### config.mk
export PLATFORM = ihp-sg13g2
export DESIGN_NAME = char_normalizer
export DESIGN_NICKNAME = d
export VERILOG_FILES = /design/src/rtl/char_norm_pkg.sv /design/src/rtl/char_normalizer_fifo.sv /design/src/rtl/char_normalizer.sv
export SDC_FILE = /design/constraint.sdc
export NUM_CORES = 1
export LEC_CHECK = 0
export ABC_AREA = 1
export BUFFER_PORTS_ARGS = -buffer_cell sg13g2_buf_2
export CORE_MARGIN = 30
export CORE_UTILIZATION = 48
export DETAILED_ROUTE_END_ITERATION = 10
export PLACE_DENSITY = 0.78
export SYNTH_ARGS = -nofsm -noshare
export SYNTH_HDL_FRONTEND = slang
export SYNTH_SLANG_ARGS = --single-unit
export TNS_END_PERCENT = 10
### constraint.sdc
create_clock -name clk -period 2.7 [get_ports clk]
set_clock_uncertainty 0.05 [all_clocks]
set_input_delay 0.27 -clock clk [delete_from_list [all_inputs] [get_ports clk]]
set_output_delay 0.27 -clock clk [all_outputs]
set_load 0.1 [all_outputs]
### src/rtl/char_norm_pkg.sv
// -----------------------------------------------------------------------------
// char_norm_pkg
// Shared types and constants for the character normalizer front-end.
//   - norm_state_e : normalizer FSM states (CMNT only reachable when the
//                    NORM_LINE_COMMENT_EN macro is defined)
//   - char_class_e : byte classification (BAD / SEP / WORD)
//   - character constants and printable-range bounds
//   - classify()   : byte -> class
//   - to_lower()   : folds 'A'..'Z' to lower case, other bytes unchanged
// -----------------------------------------------------------------------------
package char_norm_pkg;

    typedef enum logic [2:0] {
        LEAD = 3'd0,   // stream start, skipping separators
        WORD = 3'd1,   // inside a word
        SEP  = 3'd2,   // one space already emitted after a word
        PAD  = 3'd3,   // terminating space still owed
        CMNT = 3'd4    // inside a line comment
    } norm_state_e;

    typedef enum logic [1:0] {
        CLS_BAD  = 2'd0,
        CLS_SEP  = 2'd1,
        CLS_WORD = 2'd2
    } char_class_e;

    localparam logic [7:0] CH_SPACE    = 8'h20;
    localparam logic [7:0] CH_TAB      = 8'h09;
    localparam logic [7:0] CH_LF       = 8'h0A;
    localparam logic [7:0] CH_CR       = 8'h0D;
    localparam logic [7:0] CH_HASH     = 8'h23;
    localparam logic [7:0] CH_UA       = 8'h41;
    localparam logic [7:0] CH_UZ       = 8'h5A;
    localparam logic [7:0] CH_CASE_OFS = 8'h20;
    localparam logic [7:0] CH_PRINT_LO = 8'h21;
    localparam logic [7:0] CH_PRINT_HI = 8'h7E;

    function automatic char_class_e classify(input logic [7:0] c);
        char_class_e cls;
        if (c == CH_SPACE || c == CH_TAB || c == CH_LF || c == CH_CR) begin
            cls = CLS_SEP;
        end else if (c >= CH_PRINT_LO && c <= CH_PRINT_HI) begin
            cls = CLS_WORD;
        end else begin
            cls = CLS_BAD;
        end
        return cls;
    endfunction

    function automatic logic [7:0] to_lower(input logic [7:0] c);
        logic [7:0] r;
        if (c >= CH_UA && c <= CH_UZ) begin
            r = c + CH_CASE_OFS;
        end else begin
            r = c;
        end
        return r;
    endfunction

endpackage

### src/rtl/char_normalizer_fifo.sv
// -----------------------------------------------------------------------------
// sync_fifo
// Single-clock FIFO holding {last, char} entries for the normalizer output.
// Pointers carry one extra wrap bit: empty when equal, full when the wrap
// bits differ and the index bits match. The head entry is presented
// directly from the storage array so a pushed entry is visible one cycle
// after the write; the head reads as zero while empty.
// Ports:
//   clk, reset   : clock, asynchronous active-high reset (pointers only)
//   push_i       : write push_data_i (ignored when full)
//   push_data_i  : WIDTH-bit entry
//   pop_i        : consume head (ignored when empty)
//   head_o       : current head entry (zero when empty)
//   full_o       : no free entry
//   empty_o      : no valid entry
// -----------------------------------------------------------------------------
module sync_fifo #(
    parameter int WIDTH = 9,
    parameter int DEPTH = 4
) (
    input  logic             clk,
    input  logic             reset,
    input  logic             push_i,
    input  logic [WIDTH-1:0] push_data_i,
    input  logic             pop_i,
    output logic [WIDTH-1:0] head_o,
    output logic             full_o,
    output logic             empty_o
);

    localparam int AW = $clog2(DEPTH);

    logic [WIDTH-1:0] mem [DEPTH];
    logic [AW:0]      wr_ptr_q, wr_ptr_d;
    logic [AW:0]      rd_ptr_q, rd_ptr_d;
    logic             do_push;
    logic             do_pop;

    assign full_o  = (wr_ptr_q[AW] != rd_ptr_q[AW]) &&
                     (wr_ptr_q[AW-1:0] == rd_ptr_q[AW-1:0]);
    assign empty_o = (wr_ptr_q == rd_ptr_q);

    assign do_push = push_i && !full_o;
    assign do_pop  = pop_i && !empty_o;

    assign wr_ptr_d = do_push ? wr_ptr_q + {{AW{1'b0}}, 1'b1} : wr_ptr_q;
    assign rd_ptr_d = do_pop  ? rd_ptr_q + {{AW{1'b0}}, 1'b1} : rd_ptr_q;

    always_ff @(posedge clk or posedge reset) begin
        if (reset) begin
            wr_ptr_q <= '0;
            rd_ptr_q <= '0;
        end else begin
            wr_ptr_q <= wr_ptr_d;
            rd_ptr_q <= rd_ptr_d;
        end
    end

    // Storage needs no reset: only entries between the pointers are observed.
    always_ff @(posedge clk) begin
        if (do_push) begin
            mem[wr_ptr_q[AW-1:0]] <= push_data_i;
        end
    end

    assign head_o = empty_o ? '0 : mem[rd_ptr_q[AW-1:0]];

endmodule

### src/rtl/char_normalizer.sv
// -----------------------------------------------------------------------------
// char_normalizer
// Cleans a raw ASCII stream for the begin/end block checker: lower-cases
// letters, collapses whitespace runs into one space, drops leading
// whitespace and non-printable bytes, and guarantees every stream ends with
// a space flagged out_last. Results are queued in a DEPTH-entry FIFO.
// Optional build macro: NORM_LINE_COMMENT_EN -- '#' opens a line comment that
// is swallowed up to the next LF, which then acts as a separator.
// Ports:
//   clk, reset           : clock, asynchronous active-high reset
//   in_valid/in_ready    : input handshake; in_char raw byte, in_last ends stream
//   out_valid/out_ready  : output handshake; out_char normalized byte,
//                          out_last marks the stream's terminating space
//   word_count           : words started since reset (saturating)
//   drop_count           : non-printable bytes dropped (saturating)
// -----------------------------------------------------------------------------
module char_normalizer
    import char_norm_pkg::*;
#(
    parameter int DEPTH = 4,
    parameter int CNT_W = 16
) (
    input  logic             clk,
    input  logic             reset,
    input  logic             in_valid,
    output logic             in_ready,
    input  logic [7:0]       in_char,
    input  logic             in_last,
    output logic             out_valid,
    input  logic             out_ready,
    output logic [7:0]       out_char,
    output logic             out_last,
    output logic [CNT_W-1:0] word_count,
    output logic [CNT_W-1:0] drop_count
);

    norm_state_e      state_q, state_d;
    logic [CNT_W-1:0] word_cnt_q, word_cnt_d;
    logic [CNT_W-1:0] drop_cnt_q, drop_cnt_d;
`ifdef NORM_LINE_COMMENT_EN
    norm_state_e      saved_q, saved_d;
`endif

    logic             fifo_full;
    logic             fifo_empty;
    logic [8:0]       fifo_head;
    logic             push;
    logic [7:0]       push_char;
    logic             push_last;
    logic             accept;
    logic             word_inc;
    logic             drop_inc;
    logic             take_normal;
    norm_state_e      base_state;
    char_class_e      base_cls;
    char_class_e      in_cls;
    logic [7:0]       in_lower;

    // Held low during reset so nothing is accepted while the FIFO is cleared.
    assign in_ready = !reset && !fifo_full && (state_q != PAD);
    assign accept   = in_valid && in_ready;
    assign in_cls   = classify(in_char);
    assign in_lower = to_lower(in_char);

    always_comb begin
        state_d     = state_q;
        push        = 1'b0;
        push_char   = CH_SPACE;
        push_last   = 1'b0;
        word_inc    = 1'b0;
        drop_inc    = 1'b0;
        base_state  = state_q;
        base_cls    = in_cls;
        take_normal = accept;
`ifdef NORM_LINE_COMMENT_EN
        saved_d     = saved_q;
        if (accept && state_q == CMNT) begin
            if (in_char == CH_LF) begin
                // Comment ends: the LF acts as a separator seen from the
                // state that was active before the '#'.
                base_state = saved_q;
                base_cls   = CLS_SEP;
            end else if (in_last) begin
                base_cls = CLS_SEP;
            end else begin
                take_normal = 1'b0;
            end
        end else if (accept && in_char == CH_HASH) begin
            if (in_last) begin
                base_cls = CLS_SEP;
            end else begin
                take_normal = 1'b0;
                saved_d     = state_q;
                state_d     = CMNT;
            end
        end
`endif

        if (state_q == PAD) begin
            if (!fifo_full) begin
                push      = 1'b1;
                push_char = CH_SPACE;
                push_last = 1'b1;
                state_d   = LEAD;
            end
        end else if (take_normal) begin
            unique case (base_cls)
                CLS_BAD: begin
                    drop_inc = 1'b1;
                    if (in_last) begin
                        push      = 1'b1;
                        push_last = 1'b1;
                        state_d   = LEAD;
                    end
                end
                CLS_SEP: begin
                    if (in_last) begin
                        push      = 1'b1;
                        push_last = 1'b1;
                        state_d   = LEAD;
                    end else if (base_state == WORD) begin
                        push    = 1'b1;
                        state_d = SEP;
                    end else begin
                        state_d = base_state;
                    end
                end
                CLS_WORD: begin
                    push      = 1'b1;
                    push_char = in_lower;
                    word_inc  = (base_state != WORD);
                    // A final word byte still owes the terminating space.
                    state_d   = in_last ? PAD : WORD;
                end
                default: begin
                    state_d = state_q;
                end
            endcase
        end
    end

    always_comb begin
        word_cnt_d = word_cnt_q;
        drop_cnt_d = drop_cnt_q;
        if (word_inc && word_cnt_q != {CNT_W{1'b1}}) begin
            word_cnt_d = word_cnt_q + {{(CNT_W-1){1'b0}}, 1'b1};
        end
        if (drop_inc && drop_cnt_q != {CNT_W{1'b1}}) begin
            drop_cnt_d = drop_cnt_q + {{(CNT_W-1){1'b0}}, 1'b1};
        end
    end

    always_ff @(posedge clk or posedge reset) begin
        if (reset) begin
            state_q    <= LEAD;
            word_cnt_q <= '0;
            drop_cnt_q <= '0;
        end else begin
            state_q    <= state_d;
            word_cnt_q <= word_cnt_d;
            drop_cnt_q <= drop_cnt_d;
        end
    end

`ifdef NORM_LINE_COMMENT_EN
    always_ff @(posedge clk or posedge reset) begin
        if (reset) begin
            saved_q <= LEAD;
        end else begin
            saved_q <= saved_d;
        end
    end
`endif

    sync_fifo #(
        .WIDTH (9),
        .DEPTH (DEPTH)
    ) u_fifo (
        .clk         (clk),
        .reset       (reset),
        .push_i      (push),
        .push_data_i ({push_last, push_char}),
        .pop_i       (out_ready),
        .head_o      (fifo_head),
        .full_o      (fifo_full),
        .empty_o     (fifo_empty)
    );

    assign out_valid  = !fifo_empty;
    assign out_last   = fifo_head[8];
    assign out_char   = fifo_head[7:0];
    assign word_count = word_cnt_q;
    assign drop_count = drop_cnt_q;

endmodule

==> results of run 1 <==
-- layout make-up --
| type | count | area, µm² | share of cell area |
|---|---|---|---|
| clock buffers | 17 | 392 | 0.0469 |
| clock inverters | 8 | 43.5 | 0.00521 |
| inverters | 55 | 299 | 0.0358 |
| multi-input cells | 341 | 3140 | 0.375 |
| flip-flops and latches | 72 | 3530 | 0.422 |
| tie cells | 33 | 240 | 0.0287 |
| repair buffers | 85 | 715 | 0.0856 |
-- placed cells by master, fill, tap and decap left out, types with 4 or more instances in the layout --
cell | synthesis | routed
sg13g2_a21oi_1 | 21 | 21
sg13g2_a221oi_1 | 8 | 8
sg13g2_buf_1 | 20 | 31
sg13g2_buf_2 | 3 | 54
sg13g2_buf_8 | 1 | 16
sg13g2_dfrbpq_1 | 72 | 72
sg13g2_inv_1 | 55 | 63
sg13g2_nand2_1 | 117 | 117
sg13g2_nand2_2 | 22 | 22
sg13g2_nand2b_1 | 4 | 4
sg13g2_nand3_1 | 43 | 43
sg13g2_nand4_1 | 31 | 31
sg13g2_nor2_1 | 30 | 30
sg13g2_nor2b_1 | 7 | 7
sg13g2_nor3_1 | 6 | 6
sg13g2_nor3_2 | 5 | 5
sg13g2_o21ai_1 | 21 | 21
sg13g2_tiehi | 1 | 32
sg13g2_xnor2_1 | 17 | 17
sg13g2_xor2_1 | 7 | 7
-- layer usage --
| layer | vias up | track usage | part of all wire |
|---|---|---|---|
| Metal4 | 0 | 0 | 0.025 |
| Metal1 | 1869 | - | - |
| Metal5 | - | 0 | 0 |
| Metal3 | 72 | 0.0924 | 0.45 |
| Metal2 | 1525 | 0.143 | 0.53 |
-- state kept, by name (all words and copies together) (netlist names) --
| name | flops |
|---|---|
| base_state | 2 |
| drop_count | 16 |
| u_fifo.mem | 32 |
| u_fifo.rd_ptr_q | 3 |
| u_fifo.wr_ptr_q | 3 |
| word_count | 16 |
-- cells by family (layout without fill, tap and decap cells) --
group / after synthesis / count (layout) / synth area share
DFF: 72 / 72 / 0.490
and+or+nand+nor: 267 / 267 / 0.318
xor gates and xnor gates: 24 / 24 / 0.0484
other: 2 / 33 / 0.00202
AOI/OAI and AO/OA: 50 / 50 / 0.0690
buffers and inverters: 81 / 165 / 0.0728
-- how the worst max path moves through the flow --
stage,startpoint,endpoint,slack (ns),cells past startpoint
floorplan,u_fifo.wr_ptr_q[0],word_count[1],0.11,12
global placement,word_count[0],word_count[2],0.52,11
detailed placement,word_count[0],word_count[4],0.30,11
CTS,word_count[0],word_count[7],0.29,11
global route,word_count[0],word_count[4],0.02,11
finish,word_count[0],word_count[7],0.26,11
-- critical path: cells and delay by family (launching register included) --
kind	cells	cell delay, ns
flip-flops	1	0.25
buffers and inverters	1	0.26
AND/OR/NAND/NOR	10	1.75
-- cell usage after synthesis --
library cell / instances
sg13g2_nand2_1: 117
sg13g2_dfrbpq_1: 72
sg13g2_inv_1: 55
sg13g2_nand3_1: 43
sg13g2_nand4_1: 31
sg13g2_nor2_1: 30
sg13g2_nand2_2: 22
sg13g2_a21oi_1: 21
sg13g2_o21ai_1: 21
sg13g2_buf_1: 20
sg13g2_xnor2_1: 17
sg13g2_a221oi_1: 8
sg13g2_nor2b_1: 7
sg13g2_xor2_1: 7
sg13g2_nor3_1: 6
sg13g2_nor3_2: 5
sg13g2_nand2b_1: 4
sg13g2_buf_2: 3
sg13g2_buf_4: 2
sg13g2_buf_8: 1
sg13g2_nor2_2: 1
sg13g2_or2_1: 1
sg13g2_tiehi: 1
sg13g2_tielo: 1
-- through the flow --
| stage | instances | util | cell area (µm²) | hold slack (ns) | total power, mW |
|---|---|---|---|---|---|
| 2_1_floorplan | 527 | - | 7430 | 0.216 | 2.94 |
| 3_3_place_gp | 586 | 0.537 | 7920 | 0.227 | 3.22 |
| 3_5_place_dp | 586 | 0.537 | 7920 | 0.234 | 3.26 |
| 4_1_cts | 611 | 0.566 | 8350 | 0.0813 | 4.02 |
| 5_1_grt | 611 | 0.566 | 8350 | 0.0747 | 4.18 |
| 6_report | 611 | 0.566 | 8350 | 0.0976 | 3.99 |
-- power breakdown --
part,switching (mW),internal [mW],total [mW]
registers,0.127,1.82,1.94
clock network,0.290,0.455,0.746
logic,0.988,0.312,1.30
total,1.40,2.58,3.99
==> results.json, run 1 <==
{
  "arrival_ns": 2.60,
  "design.core.area_um2": 14700,
  "cts_htree_levels": 4,
  "floorplan.rows": 32,
  "initial_core_util": 0.488,
  "status": "finished with violations",
  "mapped_avg_cell_area_um2": 14.5,
  "hold-path-endpoint": "u_fifo.rd_ptr_q[1]",
  "wire_length_on_metal2_um": 7250,
  "cts.path.max_buffers": 2,
  "synth_top_area_share": 0.490,
  "final-hold-violation-count": 0,
  "port_buffers": 54,
  "drv_fanout": 1,
  "first_pass_grt_wire_length_um": 22100,
  "metal4WireLength_um": 340,
  "cts_resized": 0,
  "grt_antenna_before_repair": 0,
  "syn-instance-count": 496,
  "layout_setup_ws_ns": 0.262,
  "synthTopCellsByArea": "sg13g2_dfrbpq_1, sg13g2_nand2_1, sg13g2_nand3_1",
  "grt_pass1_vias": 3578,
  "timing.critical_path.fanout_max": 8,
  "worstSkewPairLatency_ns": 0.34,
  "floorplan.die_area_um2": 33300,
  "ant_nets": 0,
  "peakVddDrop_mv": 4.68,
  "cts_made_buffers": 17,
  "critical_path.reg2reg.startpoint": "word_count[0]",
  "postCtsHoldBufs": 0,
  "die_w_um": 182,
  "global_route.usage.total": 0.0574,
  "drive_above_1_share": 0.162,
  "max_freq_ghz": 0.410,
  "timing.max_slew.rel_slack": 0.847,
  "grt_max_degree": 17,
  "post-place-ws_ns": 0.296,
  "cts_tree": "built",
  "vias_per_cell": 5.67,
  "cts_sinks": 72,
  "clk_pin_slew_worst_paths_ns": 0.03,
  "final.period_utilization": 0.903,
  "insertedDiodeCount": 0,
  "crit_required_ns": 2.87,
  "worstHoldPathCells": 3,
  "timing_max_transition_violations_final": 0,
  "hpwl_um": 11000,
  "maxCapViolations": 0,
  "gpl.final_weighted_congestion": 0.523,
  "crit_chain": "nand2_2, nor3_2, nand4_1, nor3_2, nand4_1, nor3_2, nand3_1, nand2_2, buf_1, nand2_2, nand2_2",
  "area_delta_synth_final_pct": 16.0,
  "clock_tree.root_cell": "sg13g2_buf_4",
  "postSynthRegisterBits": 72,
  "die_height_um": 182,
  "detail_route.drc_violations": 0,
  "hold_path.class": "in -> reg",
  "cpMaxStageDelayCell": "sg13g2_nand3_1",
  "setup_repair_after_global_routing_missed_its_margin": "no",
  "routedWlPerCell_um": 22.5,
  "detailroute.wirelength.metal3_um": 6160,
  "power.density_cell_area_nw_per_um2": 478,
  "dr.pass1.iters": 4,
  "critPathMostFrequentCell": "sg13g2_nand2_2",
  "mappedNetlistArea_um2": 7200,
  "post-cts-setup-buffers": 0,
  "synth_area_leader_cell": "sg13g2_dfrbpq_1",
  "well_tap_count": 0,
  "critical_path.reg2reg.endpoint": "word_count[7]",
  "r2r_slack_ns": 0.26,
  "final_period_minus_worst_setup_slack_ns": 2.44,
  "dr_total_vias": 3466,
  "setup-tns-final_ns": 0,
  "aggregate_routed_wire_length_um": 13800,
  "synth-seq-area-share": 0.490,
  "drt-initial-drc-count": 248,
  "worst-setup-path-type": "reg -> reg",
  "crit_path_end_kind": "register",
  "cp_slowest_stage_delay_ns": 0.30,
  "total_of_fill_cells_in_the_finished_design": 847,
  "setup_viol": 0,
  "failed_checks": "fanout limit",
  "nets": 618,
  "min_from": "out_ready",
  "post_synth_num_cell_types": 24,
  "worst-r2r-cell-count": 11,
  "synthesis.yosys.warnings": 1,
  "leakage_nw": 433,
  "critical_path.startpoint_type": "register",
  "ioPinCount": 56,
  "grt.overflow.total": 0,
  "worstMarginPinSlew_ns": 0.384
}
No activity file was read; power rests on OpenSTA's default activity.
==> inputs of run 2 (changes only) <==
--- a/config.mk
+++ b/config.mk
@@ -10,8 +10,9 @@
 export CORE_MARGIN = 30
 export CORE_UTILIZATION = 48
 export DETAILED_ROUTE_END_ITERATION = 10
-export PLACE_DENSITY = 0.78
+export PLACE_DENSITY = 0.8
 export SYNTH_ARGS = -nofsm -noshare
 export SYNTH_HDL_FRONTEND = slang
+export SYNTH_HIERARCHICAL = 1
 export SYNTH_SLANG_ARGS = --single-unit
 export TNS_END_PERCENT = 10
==> constraint.sdc (replaced) <==
create_clock -name clk -period 2.2 [get_ports clk]
set_clock_uncertainty 0.05 [all_clocks]
set_input_delay 0.22 -clock clk [delete_from_list [all_inputs] [get_ports clk]]
set_output_delay 0.22 -clock clk [all_outputs]
set_load 0.1 [all_outputs]
==> run 2 against run 1 <==
Effect of this change: the run still ends with fanout limit unresolved; count of clock-buffer cells in the layout is the same; global-route usage barely moved; cell count is 8.8% higher; clock power up 22%; sequential power rose by 30%; critical path type unchanged; largest power group unchanged.
==> results.json, run 2 <==
{
  "total_of_fill_cells_in_the_finished_design": 897,
  "leakage_nw": 475,
  "grt_pass1_vias": 3790,
  "die_w_um": 189,
  "synthTopCellsByArea": "sg13g2_dfrbpq_1, sg13g2_nand2_1, sg13g2_nand4_1",
  "arrival_ns": 2.19,
  "timing.critical_path.fanout_max": 8,
  "hold_path.class": "in -> reg",
  "aggregate_routed_wire_length_um": 15200,
  "synth.most_common_cell": "sg13g2_nand2_1",
  "drv_fanout": 1,
  "drive_above_1_share": 0.170,
  "synth_top_cells_by_count": "sg13g2_nand2_1, sg13g2_dfrbpq_1, sg13g2_nor2_1, sg13g2_nand3_1, sg13g2_nand4_1",
  "post-cts-setup-buffers": 0,
  "dr.pass1.iters": 4,
  "design.core.area_um2": 16000,
  "largest_register_ff_count": 36,
  "post_synth_num_cell_types": 30,
  "max_freq_ghz": 0.495,
  "drt-initial-drc-count": 178,
  "ioPinCount": 56,
  "placed_cell_area_um2": 8590,
  "grt_antenna_before_repair": 0,
  "cts_sinks": 76,
  "synthesis.yosys.warnings": 4,
  "detail_route.drc_violations": 0,
  "mappedNetlistArea_um2": 7940,
  "port_buffers": 55,
  "hpwl_um": 11900,
  "maxCapViolations": 0,
  "cts.path.max_buffers": 2,
  "worst-setup-path-type": "reg -> reg",
  "postSynthRegisterBits": 76,
  "insertedDiodeCount": 0,
  "dr_total_vias": 3852,
  "final_period_minus_worst_setup_slack_ns": 2.02,
  "syn-instance-count": 531,
  "failed_checks": "fanout limit",
  "worstMarginPinSlew_ns": 0.310,
  "synth-seq-area-share": 0.469,
  "synth_area_leader_cell": "sg13g2_dfrbpq_1",
  "final.period_utilization": 0.919,
  "clk_pin_slew_worst_paths_ns": 0.03,
  "cts_tree": "built",
  "clock_tree.root_cell": "sg13g2_buf_4",
  "critical_path.startpoint_type": "register",
  "gpl.final_weighted_congestion": 0.522,
  "most-common-layout-cells": "sg13g2_nand2_1, sg13g2_dfrbpq_1, sg13g2_buf_2, sg13g2_nor2_1",
  "final_common_cell": "sg13g2_nand2_1",
  "routedWlPerCell_um": 22.8,
  "cts_resized": 0,
  "post-place-ws_ns": 0.146,
  "floorplan.die_area_um2": 35600,
  "timing_max_transition_violations_final": 0,
  "well_tap_count": 0,
  "timing.max_slew.rel_slack": 0.876,
  "first_pass_grt_wire_length_um": 24200,
  "worstSkewPairLatency_ns": 0.34,
  "postCtsHoldBufs": 0,
  "ant_nets": 0,
  "area_delta_synth_final_pct": 13.7,
  "place.detailed.instances": 641,
  "status": "finished with violations",
  "synth_ff_type": "sg13g2_dfrbpq_1",
  "setup_viol": 0,
  "cts_htree_levels": 4,
  "power.density_cell_area_nw_per_um2": 589,
  "hold_ws_ns": 0.122,
  "floorplan.rows": 33,
  "finish.instance_area_um2": 9030,
  "initial_core_util": 0.497,
  "synth_top_area_share": 0.469,
  "die_height_um": 189,
  "mapped_avg_cell_area_um2": 14.9,
  "layout_setup_ws_ns": 0.179,
  "global_route.usage.total": 0.0576,
  "grt_max_degree": 17,
  "instances_no_fill": 665,
  "grt.overflow.total": 0,
  "nets": 676,
  "vias_per_cell": 5.79,
  "total_power_mw": 5.31,
  "cts_made_buffers": 17,
  "peakVddDrop_mv": 11.2,
  "final-hold-violation-count": 0,
  "crit_required_ns": 2.37,
  "crit_path_end_kind": "register"
}
-- run 2: cell types whose count changed after synthesis, moves of 7 or more --
| cell | change |
|---|---|
| sg13g2_nand2_1 | +22 |
| sg13g2_nor2_1 | +20 |
| sg13g2_inv_1 | -18 |
| sg13g2_a21oi_1 | -16 |
| sg13g2_buf_1 | -15 |
| sg13g2_buf_4 | +8 |
| sg13g2_nand4_1 | +8 |
| sg13g2_nor3_1 | +8 |
| sg13g2_o21ai_1 | -7 |
-- run 2: logic make-up (layout without fill, tap and decap cells) --
logic type | Yosys count | after routing | share of synthesized area
compound gates | 29 | 29 | 0.0400
xor+xnor | 26 | 26 | 0.0475
simple gates | 334 | 334 | 0.360
flops | 76 | 76 | 0.469
other cells | 2 | 40 | 0.00183
buf+inv | 64 | 160 | 0.0816
-- run 2: stage by stage --
step	setup TNS [ns]	util
global placement	0	0.538
global route	-0.0559	0.565
CTS	0	0.563
finish	0	0.565
floorplan	0	-
detailed placement	0	0.538
-- run 2: routing by layer --
layer	vias to the layer above	wire (µm)	GRT usage	part of all wire
Metal1	2031	-	-	-
Metal2	1722	8210	0.149	0.54
Metal3	99	6450	0.0878	0.42
Metal4	0	530	0	0.035
Metal5	-	0	0	0
-- run 2: report_power, final --
group,switching (mW),internal (mW),total [mW]
clock network,0.360,0.553,0.913
logic,1.41,0.474,1.89
registers,0.177,2.34,2.52
total,1.95,3.37,5.31
-- run 2: path summary, 6_finish.rpt --
kind,start,endpoint,slack [ns],depth (start not counted)
min in group asynchronous,reset,u_fifo/rd_ptr_q[0],0.21,2
hold reg to reg,u_fifo/mem[1][4],u_fifo/mem[1][4],0.24,2
hold / removal,in_last,base_state[1],0.12,4
setup reg to reg,drop_count[0],drop_count[4],0.18,11
setup / recovery,drop_count[0],drop_count[4],0.18,11
max in group asynchronous,reset,base_state[0],1.28,5
-- run 2: critical path: stages, from the launching register on --
cell             delay, ns
sg13g2_dfrbpq_1       0.25
sg13g2_nand2_2        0.10
sg13g2_nor3_2         0.16
sg13g2_nand4_1        0.21
sg13g2_nor3_2         0.17
sg13g2_nand3_1        0.23
sg13g2_nor3_2         0.14
sg13g2_nand3_1        0.13
sg13g2_buf_1          0.17
sg13g2_buf_1          0.16
sg13g2_nand3_1        0.07
sg13g2_nand2_2        0.05
-- run 2: layout make-up --
| type | count | area [µm²] | share of cell area |
|---|---|---|---|
| Timing Repair Buffer | 100 | 829 | 0.0918 |
| Clock inverter | 4 | 21.8 | 0.00241 |
| Sequential cell | 76 | 3720 | 0.412 |
| Tie cell | 40 | 290 | 0.0322 |
| Inverter | 39 | 220 | 0.0243 |
| Multi-Input combinational cell | 389 | 3550 | 0.393 |
| Clock buffer | 17 | 392 | 0.0434 |
